This design was run with a modified .lib file in place of the original IHP SG13G2 PDK's. Gate delays, capacitances and power were changed (see the excerpt below), so these are not the results of the original IHP SG13G2. The PDK's .lef, .gds and wire RC files are unchanged.

$ cat src/rtl/hazard_detect_id.sv
// ID-stage hazard detector: tracks issued writers in an EXE/MEM/WB shadow pipeline and stalls ID
// when a live source cannot be forwarded. Optional macro FORWARDING_EN selects the load-use-only build.
module hazard_detect_id #(
    parameter int REG_W = 4,
    parameter int CNT_W = 16
) (
    input  logic             clk,
    input  logic             rst,
    input  logic             valid_ID,
    input  logic [REG_W-1:0] src1_ID,
    input  logic [REG_W-1:0] src2_ID,
    input  logic [REG_W-1:0] ST_src_ID,
    input  logic             use_src2_ID,
    input  logic             use_ST_ID,
    input  logic [REG_W-1:0] dest_ID,
    input  logic             WB_EN_ID,
    input  logic             MEM_R_EN_ID,
    input  logic             flush,
    output logic             hazard_stall,
    output logic [15:0]      pending_mask,
    output logic [CNT_W-1:0] stall_cnt
);

    // Only the EXE entry needs the load flag; MEM/WB entries just describe the writer.
    typedef struct packed {
        logic             v;
        logic [REG_W-1:0] dest;
        logic             wb;
        logic             mr;
    } x_entry_t;

    typedef struct packed {
        logic             v;
        logic [REG_W-1:0] dest;
        logic             wb;
    } writer_t;

    x_entry_t x_q;
    writer_t  m_q;
    writer_t  w_q;

    logic [2:0] src_live;
    logic [2:0] hit_x;
    logic [2:0] src_blocked;
    logic       any_blocked;
    logic       issue;

    // Per-source comparison against the in-flight writers.
    always_comb begin
        src_live = {use_ST_ID, use_src2_ID, 1'b1};
        hit_x[0] = x_q.v & x_q.wb & (x_q.dest == src1_ID);
        hit_x[1] = x_q.v & x_q.wb & (x_q.dest == src2_ID);
        hit_x[2] = x_q.v & x_q.wb & (x_q.dest == ST_src_ID);
    end

`ifdef FORWARDING_EN
    // ALU results forward from EXE/MEM, so only a load still in EXE blocks its consumer.
    always_comb begin
        src_blocked = hit_x & {3{x_q.mr}};
    end
`else
    logic [2:0] hit_m;
    logic       unused_x_mr;

    // Without forwarding every RAW dependency on EXE or MEM must wait for writeback.
    always_comb begin
        hit_m[0]    = m_q.v & m_q.wb & (m_q.dest == src1_ID);
        hit_m[1]    = m_q.v & m_q.wb & (m_q.dest == src2_ID);
        hit_m[2]    = m_q.v & m_q.wb & (m_q.dest == ST_src_ID);
        src_blocked = hit_x | hit_m;
    end

    assign unused_x_mr = x_q.mr;
`endif

    always_comb begin
        any_blocked  = |(src_blocked & src_live);
        hazard_stall = valid_ID & ~flush & any_blocked;
        issue        = valid_ID & ~flush & ~any_blocked;
    end

    // WB is tracked only so the pending mask covers writers until the register file commits.
    always_comb begin
        pending_mask = '0;
        if (x_q.v && x_q.wb) pending_mask[x_q.dest] = 1'b1;
        if (m_q.v && m_q.wb) pending_mask[m_q.dest] = 1'b1;
        if (w_q.v && w_q.wb) pending_mask[w_q.dest] = 1'b1;
    end

    always_ff @(posedge clk) begin
        if (rst) begin
            x_q       <= '0;
            m_q       <= '0;
            w_q       <= '0;
            stall_cnt <= '0;
        end else begin
            w_q <= m_q;
            m_q <= '{v: x_q.v, dest: x_q.dest, wb: x_q.wb};
            if (issue) begin
                x_q <= '{v: 1'b1, dest: dest_ID, wb: WB_EN_ID, mr: MEM_R_EN_ID};
            end else begin
                x_q <= '0;
            end
            if (hazard_stall && (stall_cnt != '1)) begin
                stall_cnt <= stall_cnt + CNT_W'(1);
            end
        end
    end

endmodule
$ cat config.mk
export PLATFORM = ihp-sg13g2
export DESIGN_NAME = hazard_detect_id
export DESIGN_NICKNAME = d
export VERILOG_FILES = /design/src/rtl/hazard_detect_id.sv
export SDC_FILE = /design/constraint.sdc
export NUM_CORES = 1
export LEC_CHECK = 0
export BUFFER_PORTS_ARGS = -buffer_cell sg13g2_buf_2
export CAP_MARGIN = 15
export CORE_MARGIN = 25
export CORE_UTILIZATION = 30
export DETAILED_ROUTE_END_ITERATION = 6
export GPL_TIMING_DRIVEN = 1
export LIB_FILES = /design/modified/sg13g2_stdcell_typ_1p20V_25C.lib
export PLACE_DENSITY = 0.46
export SLEW_MARGIN = 10
export SYNTH_ARGS = -nofsm -noshare
export SYNTH_HDL_FRONTEND = slang
export SYNTH_SLANG_ARGS = --single-unit
$ cat constraint.sdc
create_clock -name clk -period 1.3 [get_ports clk]
set_clock_uncertainty 0.1 [all_clocks]
set_input_delay 0.065 -clock clk [delete_from_list [all_inputs] [get_ports clk]]
set_output_delay 0.065 -clock clk [all_outputs]
set_load 0.1 [all_outputs]
$ cat ihp-sg13g2_excerpts/config.mk
# Excerpt of ihp-sg13g2/config.mk
# The design's config.mk overrides what is set with ?=.
export DONT_USE_CELLS += \
sg13g2_lgcp_1 \
sg13g2_sighold \
sg13g2_slgcp_1 \
sg13g2_dfrbp_2
export IO_PLACER_V ?= Metal2
export IO_PLACER_H ?= Metal3
export CORE_MARGIN ?= 17.5
export PLACE_DENSITY ?= 0.65
export MIN_ROUTING_LAYER    ?= Metal2
export MAX_ROUTING_LAYER    ?= Metal5
$ cat ihp-sg13g2_excerpts/tech.lef
# Excerpt of ihp-sg13g2/lef/sg13g2_tech.lef
LAYER Metal1
  TYPE ROUTING ;
  DIRECTION HORIZONTAL ;
  PITCH 0.42 ;
  WIDTH 0.16 ;
END Metal1
LAYER Metal2
  TYPE ROUTING ;
  DIRECTION VERTICAL ;
  PITCH 0.48 ;
  WIDTH 0.20 ;
END Metal2
LAYER Metal3
  TYPE ROUTING ;
  DIRECTION HORIZONTAL ;
  PITCH 0.42 ;
  WIDTH 0.20 ;
END Metal3
LAYER Metal4
  TYPE ROUTING ;
  DIRECTION VERTICAL ;
  PITCH 0.48 ;
  WIDTH 0.20 ;
END Metal4
LAYER Metal5
  TYPE ROUTING ;
  DIRECTION HORIZONTAL ;
  PITCH 0.42 ;
  WIDTH 0.20 ;
END Metal5
# Excerpt of ihp-sg13g2/lef/sg13g2_stdcell.lef
SITE CoreSite
  CLASS CORE ;
  SIZE 0.48 BY 3.78 ;
END CoreSite
$ cat ihp-sg13g2_excerpts/setRC.tcl
# Excerpt of ihp-sg13g2/setRC.tcl
# kohm/um and pF/um, for estimates until the routed wires are extracted.
set_layer_rc -layer Metal2 -resistance 2.53519E-03 -capacitance 1.69121E-04
set_layer_rc -layer Metal3 -resistance 1.54329E-03 -capacitance 1.82832E-04
set_layer_rc -layer Metal4 -resistance 6.31424E-04 -capacitance 1.66454E-04
set_layer_rc -layer Metal5 -resistance 6.84051E-04 -capacitance 8.57431E-05
set_wire_rc -signal -resistance 2.07259E-03 -capacitance 1.73072E-04
set_wire_rc -clock -resistance 2.48603E-03 -capacitance 1.44812E-04
$ cat ihp-sg13g2_excerpts/modified/cells.lib
/* Modified .lib (not the original IHP SG13G2 values) */
/* An excerpt, not the whole library; the values are the modified ones that the flow read. It holds,
   for a selection of cell families, the type with the most instances after synthesis of the first
   run. It also covers part of the worst setup path after layout of the first run. Delay tables are
   given for some arcs of that path, cut to the rows and columns near its slews and loads. Of an
   arc's conditions, only those that set its delay on the path are kept. The other tables are
   samples, cut to their first index points. Everything else is left out. */
/* /design/modified/sg13g2_stdcell_typ_1p20V_25C.lib (modified) */
library (sg13g2_stdcell_typ_1p20V_25C) {
  delay_model : table_lookup;
  capacitive_load_unit (1,pf);
  leakage_power_unit : "1pW";
  time_unit : "1ns";
  voltage_unit : "1V";
  nom_voltage : 1.2;
  power_lut_template (POWER_7x7ds1) {
    variable_1 : input_transition_time;
    variable_2 : total_output_net_capacitance;
  }
  lu_table_template (TIMING_DELAY_7x7ds1) {
    variable_1 : input_net_transition;
    variable_2 : total_output_net_capacitance;
  }
  power_lut_template (passive_POWER_7x1ds1) {
    variable_1 : input_transition_time;
  }
  cell (sg13g2_a22oi_1) {
    area : 10.8486;
    cell_leakage_power : 145.808;
    pin (Y) {
      direction : "output";
      function : "!((A1*A2)+(B1*B2))";
      timing () {
        related_pin : "A1";
        timing_sense : negative_unate;
        timing_type : combinational;
        cell_rise (TIMING_DELAY_7x7ds1) {
          index_1 ("0.0186, 0.0966, 0.174");
          index_2 ("0.001, 0.0234");
          values ( \
            "0.0319044, 0.109474", \
            "0.0483965, 0.129125", \
            "0.0582038, 0.145482" \
          );
        }
      }
    }
    pin (A1) {
      direction : "input";
      capacitance : 0.00353812;
    }
    pin (A2) {
      direction : "input";
      capacitance : 0.00352909;
    }
    pin (B1) {
      direction : "input";
      capacitance : 0.00346317;
    }
    pin (B2) {
      direction : "input";
      capacitance : 0.00343754;
    }
  }
  cell (sg13g2_and2_1) {
    area : 9.072;
    cell_leakage_power : 154.123;
    pin (X) {
      direction : "output";
      function : "(A*B)";
      timing () {
        related_pin : "B";
        timing_sense : positive_unate;
        timing_type : combinational;
        cell_fall (TIMING_DELAY_7x7ds1) {
          index_1 ("0.0186, 0.0966");
          index_2 ("0.001, 0.0234");
          values ( \
            "0.0509992, 0.0979109", \
            "0.0808137, 0.128664" \
          );
        }
      }
    }
    pin (A) {
      direction : "input";
      capacitance : 0.00289852;
    }
    pin (B) {
      direction : "input";
      capacitance : 0.00289118;
    }
  }
  cell (sg13g2_buf_1) {
    area : 7.2576;
    cell_leakage_power : 87.1504;
    pin (X) {
      direction : "output";
      function : "A";
    }
    pin (A) {
      direction : "input";
      capacitance : 0.00303294;
    }
  }
  cell (sg13g2_buf_2) {
    area : 9.072;
    pin (X) {
      direction : "output";
      function : "A";
      timing () {
        related_pin : "A";
        timing_sense : positive_unate;
        timing_type : combinational;
        cell_fall (TIMING_DELAY_7x7ds1) {
          index_1 ("0.0186, 0.0966");
          index_2 ("0.001, 0.0468");
          values ( \
            "0.0390705, 0.0784435", \
            "0.0622904, 0.102495" \
          );
        }
      }
    }
    pin (A) {
      direction : "input";
      capacitance : 0.00350981;
    }
  }
  cell (sg13g2_dfrbpq_1) {
    area : 48.9888;
    cell_leakage_power : 525.831;
    pin (Q) {
      direction : "output";
      function : "IQ";
      timing () {
        related_pin : "CLK";
        timing_sense : non_unate;
        timing_type : rising_edge;
        cell_rise (TIMING_DELAY_7x7ds1) {
          index_1 ("0.0186, 0.0966");
          index_2 ("0.001, 0.0234, 0.039, 0.0648");
          values ( \
            "0.14537, 0.206047, 0.246331, 0.31317", \
            "0.180311, 0.241523, 0.281915, 0.348421" \
          );
        }
      }
    }
    pin (CLK) {
      direction : "input";
      capacitance : 0.00249271;
      internal_power () {
        rise_power (passive_POWER_7x1ds1) {
          index_1 ("0.0186, 0.0966, 0.174");
          values ( \
            "0.0133666, 0.0128992, 0.0129311" \
          );
        }
      }
    }
    pin (D) {
      direction : "input";
      capacitance : 0.00127766;
    }
    pin (RESET_B) {
      direction : "input";
      capacitance : 0.00457799;
    }
    ff (IQ,IQN) {
      clear : "RESET_B'";
      clocked_on : "CLK";
      next_state : "D";
    }
  }
  cell (sg13g2_inv_1) {
    area : 5.4432;
    cell_leakage_power : 83.7943;
    pin (Y) {
      direction : "output";
      function : "!(A)";
      timing () {
        related_pin : "A";
        timing_sense : negative_unate;
        timing_type : combinational;
        cell_rise (TIMING_DELAY_7x7ds1) {
          index_1 ("0.0186, 0.0966");
          index_2 ("0.001, 0.0234, 0.039");
          values ( \
            "0.0154235, 0.0636727, 0.0961028", \
            "0.0298751, 0.0955342, 0.129256" \
          );
        }
      }
    }
    pin (A) {
      direction : "input";
      capacitance : 0.00326889;
    }
  }
  cell (sg13g2_mux2_1) {
    area : 18.144;
    cell_leakage_power : 241.412;
    pin (X) {
      direction : "output";
      function : "(!S*A0)+(S*A1)";
      timing () {
        related_pin : "A0";
        timing_sense : positive_unate;
        timing_type : combinational;
        cell_rise (TIMING_DELAY_7x7ds1) {
          index_1 ("0.0186, 0.0966, 0.174");
          index_2 ("0.001, 0.0234, 0.039");
          values ( \
            "0.0505456, 0.0957274, 0.124127", \
            "0.0732667, 0.118661, 0.147123", \
            "0.0887282, 0.134694, 0.163247" \
          );
        }
      }
    }
    pin (A0) {
      direction : "input";
      capacitance : 0.00378155;
    }
    pin (A1) {
      direction : "input";
      capacitance : 0.00392307;
    }
    pin (S) {
      direction : "input";
      capacitance : 0.00686842;
    }
  }
  cell (sg13g2_nand2_1) {
    area : 7.2576;
    cell_leakage_power : 86.9328;
    pin (Y) {
      direction : "output";
      function : "!(A*B)";
      internal_power () {
        related_pin : "B";
        rise_power (POWER_7x7ds1) {
          index_1 ("0.0186, 0.0966, 0.174");
          index_2 ("0.001, 0.0234, 0.039");
          values ( \
            "0.00126598, 0.00136173, 0.00134571", \
            "0.00116697, 0.00127338, 0.00127676", \
            "0.00124248, 0.00123336, 0.00125745" \
          );
        }
      }
    }
    pin (A) {
      direction : "input";
      capacitance : 0.00282821;
    }
    pin (B) {
      direction : "input";
      capacitance : 0.00291856;
    }
  }
  cell (sg13g2_nand3_1) {
    area : 9.072;
    pin (Y) {
      direction : "output";
      function : "!(A*B*C)";
      timing () {
        related_pin : "A";
        timing_sense : negative_unate;
        timing_type : combinational;
        cell_fall (TIMING_DELAY_7x7ds1) {
          index_1 ("0.0186, 0.0966, 0.174");
          index_2 ("0.001, 0.0234");
          values ( \
            "0.0276756, 0.113553", \
            "0.043735, 0.136761", \
            "0.0539489, 0.158967" \
          );
        }
      }
    }
    pin (A) {
      direction : "input";
      capacitance : 0.00282217;
    }
    pin (B) {
      direction : "input";
      capacitance : 0.0029493;
    }
    pin (C) {
      direction : "input";
      capacitance : 0.00291959;
    }
  }
  cell (sg13g2_nor2b_1) {
    area : 9.072;
    cell_leakage_power : 191.479;
    pin (Y) {
      direction : "output";
      function : "!(A+!B_N)";
      internal_power () {
        related_pin : "B_N";
        rise_power (POWER_7x7ds1) {
          index_1 ("0.0186, 0.0966");
          index_2 ("0.001, 0.0234, 0.039");
          values ( \
            "0.00279414, 0.00290125, 0.0028936", \
            "0.00273034, 0.00286744, 0.00292743" \
          );
        }
      }
    }
    pin (A) {
      direction : "input";
      capacitance : 0.00374205;
    }
    pin (B_N) {
      direction : "input";
      capacitance : 0.00290039;
    }
  }
  cell (sg13g2_nor4_2) {
    area : 21.7728;
    pin (Y) {
      direction : "output";
      function : "!(A+B+C+D)";
      timing () {
        related_pin : "C";
        timing_sense : negative_unate;
        timing_type : combinational;
        cell_fall (TIMING_DELAY_7x7ds1) {
          index_1 ("0.0186, 0.0966");
          index_2 ("0.001, 0.0468, 0.078");
          values ( \
            "0.0269971, 0.0787288, 0.112759", \
            "0.0552708, 0.124877, 0.161248" \
          );
        }
      }
    }
    pin (A) {
      direction : "input";
      capacitance : 0.00737137;
    }
    pin (B) {
      direction : "input";
      capacitance : 0.00731796;
    }
    pin (C) {
      direction : "input";
      capacitance : 0.00726024;
    }
    pin (D) {
      direction : "input";
      capacitance : 0.00708348;
    }
  }
  cell (sg13g2_o21ai_1) {
    area : 9.072;
    cell_leakage_power : 143.103;
    pin (Y) {
      direction : "output";
      function : "!((A1+A2)*B1)";
      timing () {
        related_pin : "A1";
        timing_sense : negative_unate;
        timing_type : combinational;
        cell_rise (TIMING_DELAY_7x7ds1) {
          index_1 ("0.0186, 0.0966");
          index_2 ("0.001, 0.0234");
          values ( \
            "0.0407733, 0.136412", \
            "0.0581625, 0.15618" \
          );
        }
      }
    }
    pin (A1) {
      direction : "input";
      capacitance : 0.00428187;
    }
    pin (A2) {
      direction : "input";
      capacitance : 0.00424256;
    }
    pin (B1) {
      direction : "input";
      capacitance : 0.00407623;
    }
  }
  cell (sg13g2_or4_1) {
    area : 14.5152;
    cell_leakage_power : 98.0461;
    pin (X) {
      direction : "output";
      function : "(A+B+C+D)";
      timing () {
        related_pin : "A";
        timing_sense : positive_unate;
        timing_type : combinational;
        cell_rise (TIMING_DELAY_7x7ds1) {
          index_1 ("0.0186, 0.0966, 0.174");
          index_2 ("0.001, 0.0234, 0.039");
          values ( \
            "0.0668745, 0.135819, 0.179562", \
            "0.109524, 0.178317, 0.222075", \
            "0.138995, 0.209011, 0.252609" \
          );
        }
      }
    }
    pin (A) {
      direction : "input";
      capacitance : 0.00271724;
    }
    pin (B) {
      direction : "input";
      capacitance : 0.00262201;
    }
    pin (C) {
      direction : "input";
      capacitance : 0.00258761;
    }
    pin (D) {
      direction : "input";
      capacitance : 0.0025014;
    }
  }
  cell (sg13g2_tiehi) {
    area : 7.2576;
    cell_leakage_power : 67.9373;
    pin (L_HI) {
      direction : "output";
      function : "1";
    }
  }
  cell (sg13g2_xnor2_1) {
    area : 14.5152;
    cell_leakage_power : 177.238;
    pin (Y) {
      direction : "output";
      function : "!(A^B)";
      timing () {
        related_pin : "A";
        timing_sense : positive_unate;
        timing_type : combinational;
        when : "B";
        cell_rise (TIMING_DELAY_7x7ds1) {
          index_1 ("0.0966, 0.174");
          index_2 ("0.001, 0.0234");
          values ( \
            "0.0644242, 0.107181", \
            "0.0775651, 0.121011" \
          );
        }
      }
    }
    pin (A) {
      direction : "input";
      capacitance : 0.0069148;
    }
    pin (B) {
      direction : "input";
      capacitance : 0.00625862;
    }
  }
}
# results with the modified .lib
## Use of the excerpt's cells after synthesis of the first run

Instances and area:

| cell type | number | total area (um^2) |
|---|---|---|
| dfrbpq_1 | 34 | 1665.6 |
| nor2b_1 | 26 | 235.9 |
| nand2_1 | 26 | 188.7 |
| nand3_1 | 23 | 208.7 |
| xnor2_1 | 13 | 188.7 |
| and2_1 | 11 | 99.8 |
| inv_1 | 11 | 59.9 |
| a22oi_1 | 10 | 108.5 |
| mux2_1 | 8 | 145.2 |
| nor4_2 | 4 | 87.1 |
| buf_1 | 4 | 29.0 |
| o21ai_1 | 3 | 27.2 |
| or4_1 | 1 | 14.5 |
| tiehi | 1 | 7.3 |
| types not in the excerpt (15) | 85 | 925.3 |
| all cells | 260 | 3991.3 |

## Slew, load and delay along the final worst setup path of the first run

Loads are pin plus wire capacitance. Wire resistance can move a delay away from a plain table lookup.

- Path kind: register to output
- Launch clock arrival: 0.1425 ns

Arc by arc:

| cell type | pins | edge in and out | wire delay to the input (ns) | slew at the input (ns) | fanout | load (pF) | arc delay (ns) |
|---|---|---|---|---|---|---|---|
| dfrbpq_1 | CLK->Q | rise->rise | 0.0000 | 0.0264 | 4 | 0.0370 | 0.2445 |
| xnor2_1 | A->Y | rise->rise | 0.0006 | 0.1445 | 1 | 0.0042 | 0.0787 |
| nand3_1 | A->Y | rise->fall | 0.0000 | 0.0466 | 1 | 0.0101 | 0.0691 |
| nor3_2 | B->Y | fall->rise | 0.0002 | 0.0666 | 1 | 0.0099 | 0.1178 |
| nor4_2 | C->Y | rise->fall | 0.0001 | 0.0965 | 1 | 0.0044 | 0.0604 |
| buf_2 | A->X | fall->fall | 0.0000 | 0.0466 | 3 | 0.0195 | 0.0633 |
| and2_1 | B->X | fall->fall | 0.0003 | 0.0271 | 2 | 0.0108 | 0.0748 |
| nor2_2 | B->Y | fall->rise | 0.0001 | 0.0358 | 1 | 0.0041 | 0.0446 |
| buf_2 | A->X | rise->rise | 0.0000 | 0.0448 | 1 | 0.1083 | 0.1411 |

- Arrival: 1.0424 ns
- Data required time: 1.1350 ns
- Path slack: 0.0926 ns

# results with the modified .lib
==> reports/metrics.csv, run 1 <==
stage;metric;value;unit
floorplan;die_w;165;um
yosys;syn_area;3990;um^2
drt;routedWlPerCell;22.8;um
yosys;yosys-top-cells-count;dfrbpq_1 (34), nand2_1 (26), nor2b_1 (26), nand3_1 (23), nor2_1 (23);
global_route;grt_pass1_wl;14100;um
worst_setup_path;cp.arrival;1.04;ns
global_route;grt_max_degree;9;
worst_setup_path;cp_slowest_stage_delay;0.24;ns
placement;placed_area;4810;um^2
cells_and_area;nNetsFinal;405;
power_and_ir_drop;combPwrFrac;5.1;%
cells_and_area;syn2layout_area_growth;28.3;%
drt;metal3_length;3590;um
timing;finalSetupTns;0;ns
worst_hold_path;hold_depth;4;
yosys;syn_inst;260;
timing;timing.fmax;0.828;GHz
yosys;synth.yosys.seq_area_share;41.7;%
worst_setup_path;cp-end-kind;output port;
worst_hold_path;hold_path.startpoint;flush;
floorplan;dieArea;27300;um^2
timing;drv_fanout;0;
timing;hold_ws;0.0211;ns
drt;dr.pass1.iters;4;
power_and_ir_drop;intPower;2.09;mW
clock_network;htreeDepth;3;
global_route;grt-ovfl-total;0;
placement;routabilityCongestion;0.465;
worst_setup_path;path_common_cell;buf_2;
floorplan;die_h;165;um
drt;wl;8780;um
clock_network;cts_buffers;9;
global_route;grt_pass1_vias;2221;
power_and_ir_drop;leakage;581;nW
worst_setup_path;r2r_cells;8;
power_and_ir_drop;clkPwrFrac;23.1;%
floorplan;coreArea;13000;um^2
status;status;completed;
worst_setup_path;crit_path_start_kind;register;
worst_setup_path;r2r_setup_slack;0.10;ns
clock_network;cts.path.max_buffers;2;
timing;setup_violations;0;
worst_setup_path;crit_buf_inv;2;
worst_hold_path;hold-path-endpoint;stall_cnt[13];
worst_setup_path;crit_required;1.13;ns
yosys;synth-seq-cells;34;
drt;drc;0;
clock_network;cts_tree;built;
floorplan;initial_core_util;30.7;%
global_route;grt_usage;4.63;%
worst_setup_path;crit_family;simple AND/OR/NAND/NOR gates;
drt;vias;2024;
timing;rsz0062_at_grt;no;
power_and_ir_drop;power_density;474;nW/um^2
drt;routed_via_density;5.24;
timing;slew_headroom;87.9;%
cells_and_area;fillCellCount;874;
cells_and_area;multiInputGateArea;2180;um^2
global_route;antenna_found_initial;0;
power_and_ir_drop;swShare;14.1;%
cells_and_area;seq_area;1680;um^2
worst_setup_path;r2r-start;x_q[2];
yosys;yosys_warnings;1;
timing;hold_violations;0;
floorplan;io-pin-count;57;
timing;final.min_clock_period;1.21;ns
yosys;synth.area.top_cells;dfrbpq_1 (42%), nor2b_1 (5.9%), nand3_1 (5.2%), nand2_1 (4.7%), xnor2_1 (4.7%);
floorplan;row_count;30;
worst_setup_path;cp_max_fo;4;
placement;io_buffers;55;
yosys;synthFlopType;dfrbpq_1;
clock_network;clk_pin_slew;0.03;ns
drt;wl_metal2;5150;um
worst_setup_path;path_class;reg -> out;
clock_network;clockRootBuffer;buf_4;
clock_network;insertion_delay;0.14;ns
drt;wl_metal4;48;um
clock_network;clock_sinks;34;
yosys;yosysTopAreaCell;dfrbpq_1;
timing;finalMaxSlewViolations;0;
timing;tightest_slew;0.304;ns
cells_and_area;drive_gt1_share;22.5;%
floorplan;tap_cells;0;
job;maxCapViolCount;0;
drt;drt_iter0_drc;129;
yosys;ys_types;29;
worst_setup_path;worstPathCellList;xnor2_1, nand3_1, nor3_2, nor4_2, buf_2, and2_1, nor2_2, buf_2;
drt;ant_nets;0;
cells_and_area;stdcell_area;5120;um^2
yosys;synth_most_common_cell;dfrbpq_1;
power_and_ir_drop;seqPwrFrac;71.8;%
yosys;synth_top_area_share;41.7;%
worst_setup_path;r2r-end;stall_cnt[14];
power_and_ir_drop;power_switching;0.342;mW
cells_and_area;antenna_cells;0;
timing;fin_crit_sh;92.9;%
placement;hpwlAfterDp;7260;um
worst_hold_path;hp-class;in -> reg;
worst_setup_path;cpMaxStageDelayCell;dfrbpq_1;
cells_and_area;fin_util;39.4;%
power_and_ir_drop;vdd_drop_max;3510;uV
yosys;avgSynthCellArea;15.4;um^2
==> through the flow <==
stage / worst slack, ns / cells / power, mW
2_1_floorplan: 0.0331 / 293 / 1.82
3_3_place_gp: 0.0640 / 362 / 1.86
3_5_place_dp: 0.0393 / 362 / 1.87
4_1_cts: 0.0169 / 386 / 2.45
5_1_grt: 0.00172 / 386 / 2.51
6_report: 0.0926 / 386 / 2.43
==> cells in the final DEF (no fill, tap or decap), types with 11 or more instances in the layout <==
master / netlist / routed
dfrbpq_1: 34 / 24
nand2_1: 26 / 26
buf_2: 0 / 58
nand3_1: 23 / 23
nor2_1: 23 / 22
buf_1: 4 / 27
nor2b_1: 26 / 26
xnor2_1: 13 / 13
xor2_1: 13 / 13
inv_1: 11 / 11
tiehi: 1 / 34
==> worst max-delay path by stage <==
| stage | cells after the start | slack, ns | start | to |
|---|---|---|---|---|
| after global placement | 7 | 0.06 | x_q[5] | stall_cnt[14] |
| final | 8 | 0.09 | x_q[2] | hazard_stall |
| after floorplan | 8 | 0.03 | stall_cnt[9] | stall_cnt[10] |
| after global routing | 8 | 0.002 | x_q[6] | hazard_stall |
| after CTS | 8 | 0.02 | x_q[5] | stall_cnt[14] |
| after detailed placement | 7 | 0.04 | x_q[5] | stall_cnt[14] |
==> sequential cells by signal (all words and copies together), names as in the netlist <==
| name | flops |
|---|---|
| x_q | 6 |
| stall_cnt | 16 |
| m_q | 6 |
| w_q | 6 |
==> cell families (layout without fill, tap and decap cells) <==
kind of cell | after synthesis | after routing | share of synthesized area, %
simple gates | 148 | 148 | 34.3
other cells | 1 | 34 | 0.182
mux | 8 | 8 | 3.64
buf+inv | 18 | 111 | 3.77
flops | 34 | 34 | 41.7
xor+xnor | 26 | 26 | 9.46
compound gates | 25 | 25 | 6.95
==> routing by layer <==
layer   part of all wire (%)  global-route usage (%)  vias to the layer above
Metal5                     0                       0                        -
Metal2                    59                    12.5                      879
Metal3                    41                    6.70                       11
Metal1                     -                       -                     1134
Metal4                  0.55                       0                        0
==> tightest hold or removal path, stage by stage <==
cell and delay [ns]:
buf_2 0.04, nor2b_1 0.06, nand4_1 0.03, a221oi_1 0.04
==> power by group through the flow <==
stage	Combinational, mW	Sequential, mW	Clock (mW)
after global routing	0.139	1.74	0.630
after global placement	0.110	1.75	0
after detailed placement	0.111	1.75	0
final	0.123	1.74	0.562
after CTS	0.122	1.74	0.586
after floorplan	0.0668	1.75	0
==> layout make-up <==
type	instances	share of cell area, %
clock buffers	16	3.54
inverters	11	1.17
multi-input cells	207	42.6
flip-flops and latches	34	32.9
tie cells	34	4.82
repair buffers	84	15.0
==> timing repair <==
action | in CTS | in global routing
setup buffers | 2 | 0
pin swaps | 1 | 3
resized for setup | 0 | 4
hold buffers | 6 | 0
endpoints found under the setup margin | 1 | 11
hold endpoints to repair | 6 | 0
Note: power is estimated with default switching activity, not from simulation.
==> run 2: changes to the inputs <==
- CORE_ASPECT_RATIO: default -> 0.5
- PLACE_DENSITY: 0.46 -> default
# results with the modified .lib
==> run 2 against run 1 <==
Compared with the run above: via count rose by 1.8%; largest cell class unchanged; first-iteration DRC count grew 2.3%; sequential share of layout area is 0.47 points lower; hold slack better by 0.028 ns; sequential cell count did not move; critical path depth increased by 1.
==> reports/metrics.csv, run 2 (synthesis results as in run 1) <==
stage;metric;value;unit;change
status;status;completed;;
clock_network;clk_pin_slew;0.02;ns;about the same
worst_setup_path;r2r_setup_slack;0.09;ns;about the same
clock_network;clock_sinks;34;;unchanged
drt;ant_nets;0;;unchanged
floorplan;row_count;21;;-30%
drt;drc;0;;unchanged
worst_setup_path;crit_start;x_q[1];;
global_route;grt_max_degree;9;;unchanged
worst_setup_path;cp_max_fo;6;;+2
cells_and_area;layout_common_cells;buf_2 (57), tiehi (34), buf_1 (29);;
power_and_ir_drop;power_density;525;nW/um^2;+11%
floorplan;die_h;132;um;-20%
timing;hold_ws;0.0495;ns;+0.0285 ns
cells_and_area;antenna_cells;0;;unchanged
placement;io_buffers;55;;unchanged
drt;wl;8970;um;+2.1%
timing;finalSetupTns;0;ns;unchanged
timing;drv_fanout;0;;unchanged
drt;routedWlPerCell;23.2;um;+1.9%
drt;drt_iter0_drc;132;;+2.3%
clock_network;htreeDepth;3;;unchanged
power_and_ir_drop;power;2.73;mW;+13%
placement;hpwlAfterDp;7280;um;+0.21%
global_route;grt_usage;4.34;%;-0.29 points
cells_and_area;drive_gt1_share;22.5;%;-0.058 points
worst_setup_path;r2r-end;stall_cnt[7];;
global_route;grt_pass1_vias;2146;;-3.4%
clock_network;cts.path.max_buffers;2;;unchanged
global_route;grt-ovfl-total;0;;unchanged
worst_setup_path;r2r_cells;9;;+1
cells_and_area;fillCellCount;844;;-3.4%
job;maxCapViolCount;0;;unchanged
timing;finalMaxSlewViolations;0;;unchanged
drt;vias;2061;;+1.8%
cells_and_area;nNetsFinal;406;;+0.25%
timing;slew_headroom;86.6;%;-1.2 points
worst_setup_path;path_class;reg -> reg;;
clock_network;cts_buffers;9;;unchanged
worst_setup_path;crit_path_end;stall_cnt[7];;
floorplan;initial_core_util;31.0;%;+0.31 points
worst_setup_path;crit_path_start_kind;register;;
floorplan;coreArea;12900;um^2;-1.0%
power_and_ir_drop;leakage;573;nW;-1.4%
timing;setup_violations;0;;unchanged
timing;fin_crit_sh;93.3;%;+0.40 points
floorplan;io-pin-count;57;;unchanged
worst_hold_path;hold_depth;4;;unchanged
worst_setup_path;cp-end-kind;register;;
floorplan;die_w;213;um;+29%
cells_and_area;final_common_cell;buf_2;;
cells_and_area;top_register;stall_cnt;;
cells_and_area;final_cells;387;;+0.26%
floorplan;dieArea;28000;um^2;+2.6%
cells_and_area;syn2layout_area_growth;30.4;%;
drt;dr.pass1.iters;4;;unchanged
cells_and_area;largest_register_ffs;16;;unchanged
timing;rsz0062_at_grt;no;;
worst_hold_path;hp-class;in -> reg;;
worst_setup_path;r2r-start;x_q[1];;
global_route;antenna_found_initial;0;;unchanged
floorplan;tap_cells;0;;unchanged
timing;hold_violations;0;;unchanged
clock_network;clockRootBuffer;buf_8;;
worst_setup_path;crit_required;1.20;ns;+0.07 ns
clock_network;insertion_delay;0.11;ns;-0.03 ns
placement;dp_cells;360;;-0.55%
drt;routed_via_density;5.33;;+1.6%
clock_network;cts_tree;built;;
placement;routabilityCongestion;0.516;;+11%
timing;timing.fmax;0.825;GHz;-0.43%
worst_setup_path;cp.arrival;1.12;ns;+0.08 ns
timing;final.min_clock_period;1.21;ns;+0.00525 ns
timing;tightest_slew;0.336;ns;+0.0313 ns
power_and_ir_drop;vdd_drop_max;3760;uV;+7.3%
global_route;grt_pass1_wl;13800;um;-2.3%
-- run 2: changes by cell type in the layout (fill, tap and decap cells not counted), sizes merged --
cell / change
buf: +1
-- run 2: power breakdown --
group          switching, mW  internal (mW)  total, mW
Clock                  0.321          0.542      0.863
Combinational         0.0699         0.0520      0.122
Sequential           0.00868           1.74       1.75
-- run 2: critical path: stages (launching register included) --
cell and delay, ns:
dfrbpq_1 0.17, and2_2 0.10, nand3_1 0.06, nor4_2 0.16, nor4_2 0.08, buf_2 0.07, a21oi_1 0.08, buf_2 0.08
nand4_1 0.10, mux2_1 0.10
-- run 2: cell type report --
| type | instances | area (um^2) | area share [%] |
|---|---|---|---|
| repair buffers | 85 | 775 | 14.9 |
| flip-flops and latches | 34 | 1690 | 32.4 |
| tie cells | 34 | 247 | 4.74 |
| clock buffers | 16 | 263 | 5.05 |
| multi-input cells | 207 | 2170 | 41.8 |
| inverters | 11 | 59.9 | 1.15 |
-- run 2: repair_timing --
| action | in CTS | in global routing |
|---|---|---|
| setup buffers | 0 | 5 |
| hold buffers | 6 | 0 |
| gates resized for setup | 0 | 5 |
| setup endpoints to repair | 0 | 17 |
| hold endpoints to repair | 6 | 0 |
-- run 2: stage by stage --
stage	setup slack (ns)	utilization [%]	cell area (um^2)
after floorplan	0.0331	-	4250
after CTS	0.0239	40.1	5160
after detailed placement	0.0357	37.2	4800
after global placement	0.0636	37.2	4800
after global routing	0.0000114	40.4	5210
final	0.0874	40.4	5210
-- run 2: layer usage --
metal	wire length, um	share of wire (%)	track usage [%]	up-vias
Metal4	117	1.3	0	4
Metal3	3860	43	7.04	32
Metal1	-	-	-	1144
Metal5	45	0.50	0	-
Metal2	4950	55	10.7	881
-- run 2: how the worst min path moves through the flow --
stage,start,to,slack (ns)
6_report,flush,stall_cnt[13],0.05
5_1_grt,flush,stall_cnt[13],0.05
4_1_cts,flush,stall_cnt[13],0.04
3_5_place_dp,dest_ID[3],x_q[5],0.08
3_3_place_gp,WB_EN_ID,x_q[1],0.08
2_1_floorplan,WB_EN_ID,x_q[1],0.04
==> run 3: changes to the inputs <==
- ABC_AREA: default -> 1
# results with the modified .lib
==> run 3 against run 2 <==
Compared with the run above: power decreased by 0.64%; largest cell class unchanged; critical path type unchanged; die area grew 5.3%; via count increased by 16%; setup slack improved by 0.023 ns; first-iteration DRC count down 6.8%; highest routed layer is now Metal4.
==> reports/metrics.csv, run 3 <==
stage;metric;value;unit;change
status;status;completed;;
timing;drv_fanout;0;;unchanged
timing;rsz0062_at_grt;no;;
timing;hold_ws;0.0711;ns;+0.0215 ns
yosys;synth-seq-cells;34;;unchanged
worst_setup_path;crit_required;1.21;ns;about the same
cells_and_area;final_common_cell;nand3_1;;
power_and_ir_drop;power;2.71;mW;-0.64%
floorplan;initial_core_util;30.7;%;-0.32 points
worst_hold_path;hold_path.startpoint;use_ST_ID;;
timing;finalSetupTns;0;ns;unchanged
floorplan;row_count;22;;+4.8%
placement;hpwlAfterDp;7750;um;+6.5%
drt;wl;9700;um;+8.2%
global_route;grt_usage;4.48;%;+0.14 points
cells_and_area;drive_gt1_share;18.0;%;-4.5 points
worst_setup_path;path_common_cell;nand4_1;;
worst_setup_path;r2r-start;stall_cnt[2];;
drt;dr.pass1.iters;4;;unchanged
global_route;antenna_found_initial;0;;unchanged
clock_network;insertion_delay;0.11;ns;about the same
cells_and_area;top_register;stall_cnt;;
yosys;syn_inst;345;;+33%
global_route;grt_pass1_vias;2444;;+14%
drt;routed_via_density;5.07;;-4.7%
yosys;ys_types;22;;-24%
placement;routabilityCongestion;0.504;;-2.3%
placement;io_buffers;55;;unchanged
timing;fin_crit_sh;91.5;%;-1.7 points
clock_network;clock_sinks;34;;unchanged
worst_setup_path;r2r_setup_slack;0.11;ns;+0.02 ns
yosys;synthFlopType;dfrbpq_1;;
yosys;syn_area;4300;um^2;+7.7%
timing;timing.fmax;0.840;GHz;+1.9%
worst_setup_path;cp_max_fo;6;;unchanged
worst_setup_path;crit_path_start_kind;register;;
power_and_ir_drop;power_density;491;nW/um^2;-6.4%
timing;setup_violations;0;;unchanged
floorplan;coreArea;14000;um^2;+8.8%
job;maxCapViolCount;0;;unchanged
power_and_ir_drop;leakage;628;nW;+9.6%
clock_network;cts_buffers;9;;unchanged
placement;placed_area;5130;um^2;+6.9%
power_and_ir_drop;vdd_drop_max;7120;uV;+89%
yosys;yosysTopAreaCell;dfrbpq_1;;
yosys;avgSynthCellArea;12.5;um^2;-19%
yosys;synth.area.top_cells;dfrbpq_1 (39%), nand3_1 (18%), nand2_1 (11%), inv_1 (8.6%), xnor2_1 (6.8%);;
yosys;synth.yosys.seq_area_share;38.8;%;-3.0 points
floorplan;io-pin-count;57;;unchanged
clock_network;clk_pin_slew;0.02;ns;about the same
cells_and_area;syn2layout_area_growth;28.6;%;
worst_setup_path;cp_slowest_stage_delay;0.18;ns;about the same
global_route;grt_pass1_wl;15200;um;+9.9%
timing;hold_violations;0;;unchanged
floorplan;die_w;219;um;+2.9%
worst_setup_path;cpMaxStageDelayCell;dfrbpq_2;;
floorplan;dieArea;29500;um^2;+5.3%
yosys;yosys_warnings;1;;unchanged
floorplan;tap_cells;0;;unchanged
clock_network;cts.path.max_buffers;2;;unchanged
yosys;synth_top_area_share;38.8;%;-3.0 points
cells_and_area;nNetsFinal;491;;+21%
clock_network;clockRootBuffer;buf_8;;
timing;finalMaxSlewViolations;0;;unchanged
cells_and_area;stdcell_area;5530;um^2;+6.2%
cells_and_area;fin_util;39.4;%;-0.97 points
worst_hold_path;hold-path-endpoint;x_q[6];;
timing;final.min_clock_period;1.19;ns;-0.0225 ns
floorplan;die_h;135;um;+2.3%
yosys;yosys-top-cells-count;nand3_1 (84), inv_1 (68), nand2_1 (63), dfrbpq_1 (34), a21oi_1 (21);;
cells_and_area;antenna_cells;0;;unchanged
global_route;grt-ovfl-total;0;;unchanged
timing;slew_headroom;88.0;%;+1.4 points
yosys;synth_most_common_cell;nand3_1;;
drt;drc;0;;unchanged
global_route;grt_max_degree;9;;unchanged
worst_setup_path;path_class;reg -> reg;;
cells_and_area;largest_register_ffs;16;;unchanged
drt;ant_nets;0;;unchanged
drt;drt_iter0_drc;123;;-6.8%
drt;routedWlPerCell;20.6;um;-11%
worst_setup_path;worstPathCellList;nand3_1, inv_2, nand4_1, inv_1, nand4_1, inv_2, nand4_1, inv_2, nand4_1, buf_4, buf_1, a21oi_1, nand2_1, inv_1;;
worst_setup_path;cp-end-kind;register;;
worst_hold_path;hp-class;in -> reg;;
worst_setup_path;r2r-end;stall_cnt[4];;
worst_setup_path;cp.arrival;1.10;ns;-0.02 ns
cells_and_area;layout_common_cells;nand3_1 (84), inv_1 (68), nand2_1 (62);;
drt;vias;2395;;+16%
clock_network;cts_tree;built;;
worst_setup_path;r2r_cells;14;;+5
timing;tightest_slew;0.300;ns;-0.0356 ns
worst_hold_path;hold_depth;4;;unchanged
clock_network;htreeDepth;3;;unchanged
run 3: changes by cell type after synthesis, moves of 5 or more:
cell and delta:
and2_1 -11, xnor2_1 +7, inv_2 +5, a22oi_1 -10
inv_1 +57, nor2b_1 -26, nand2_1 +37, mux2_1 -8
xor2_1 -10, nor2_1 -21, nand3_1 +61, a21oi_1 +16
run 3: routing by layer:
metal   up-vias  GRT usage [%]  routed length, um
Metal2     1007           11.8               5540
Metal3       35           6.71               4080
Metal4        0              0                 90
Metal1     1353              -                  -
Metal5        -              0                  0
run 3: power by group:
part           total (mW)  internal [mW]  switching, mW
clock network       0.861          0.542          0.319
registers            1.75           1.74        0.00920
logic               0.108         0.0451         0.0628
run 3: how the worst max path moves through the flow:
stage / from / end / slack (ns) / cells past startpoint
after global placement: stall_cnt[2] / stall_cnt[4] / 0.07 / 15
final: stall_cnt[2] / stall_cnt[4] / 0.11 / 14
after CTS: x_q[1] / hazard_stall / 0.01 / 11
after global routing: m_q[5] / hazard_stall / 0.01 / 11
after floorplan: stall_cnt[0] / stall_cnt[8] / -0.01 / 14
after detailed placement: stall_cnt[2] / stall_cnt[8] / 0.04 / 15
run 3: layout make-up:
type / instances / area (um^2)
clock buffer: 16 / 263
multi-input combinational: 227 / 2120
inverter: 73 / 406
timing repair buffer: 88 / 809
sequential: 34 / 1680
tie: 34 / 247
fill: 936 / 8480
run 3: logic make-up (layout without fill, tap and decap cells):
kind of cell / count (synthesis) / count (layout) / share of synthesized area, %
compound gates: 25 / 25 / 5.61
xor+xnor: 23 / 23 / 7.77
other cells: 1 / 34 / 0.169
buf+inv: 83 / 177 / 11.9
flops: 34 / 34 / 38.8
simple gates: 179 / 179 / 35.8
run 3: critical path, delay by kind of cell (launching register included):
kind / cells / cell delay (ns)
flops: 1 / 0.18
buf+inv: 7 / 0.34
simple gates: 6 / 0.43
compound gates: 1 / 0.05
run 3: per-stage QoR:
step,setup slack (ns),cells
after floorplan,-0.0139,378
after global placement,0.0711,447
after detailed placement,0.0381,447
after CTS,0.0112,469
after global routing,0.0130,472
final,0.110,472
run 3: timing repair:
item	4_1_cts	5_1_grt
setup buffers	0	3
endpoints found under the hold margin	6	0
resized for setup	0	3
hold buffers	6	0
setup endpoints to repair	0	14
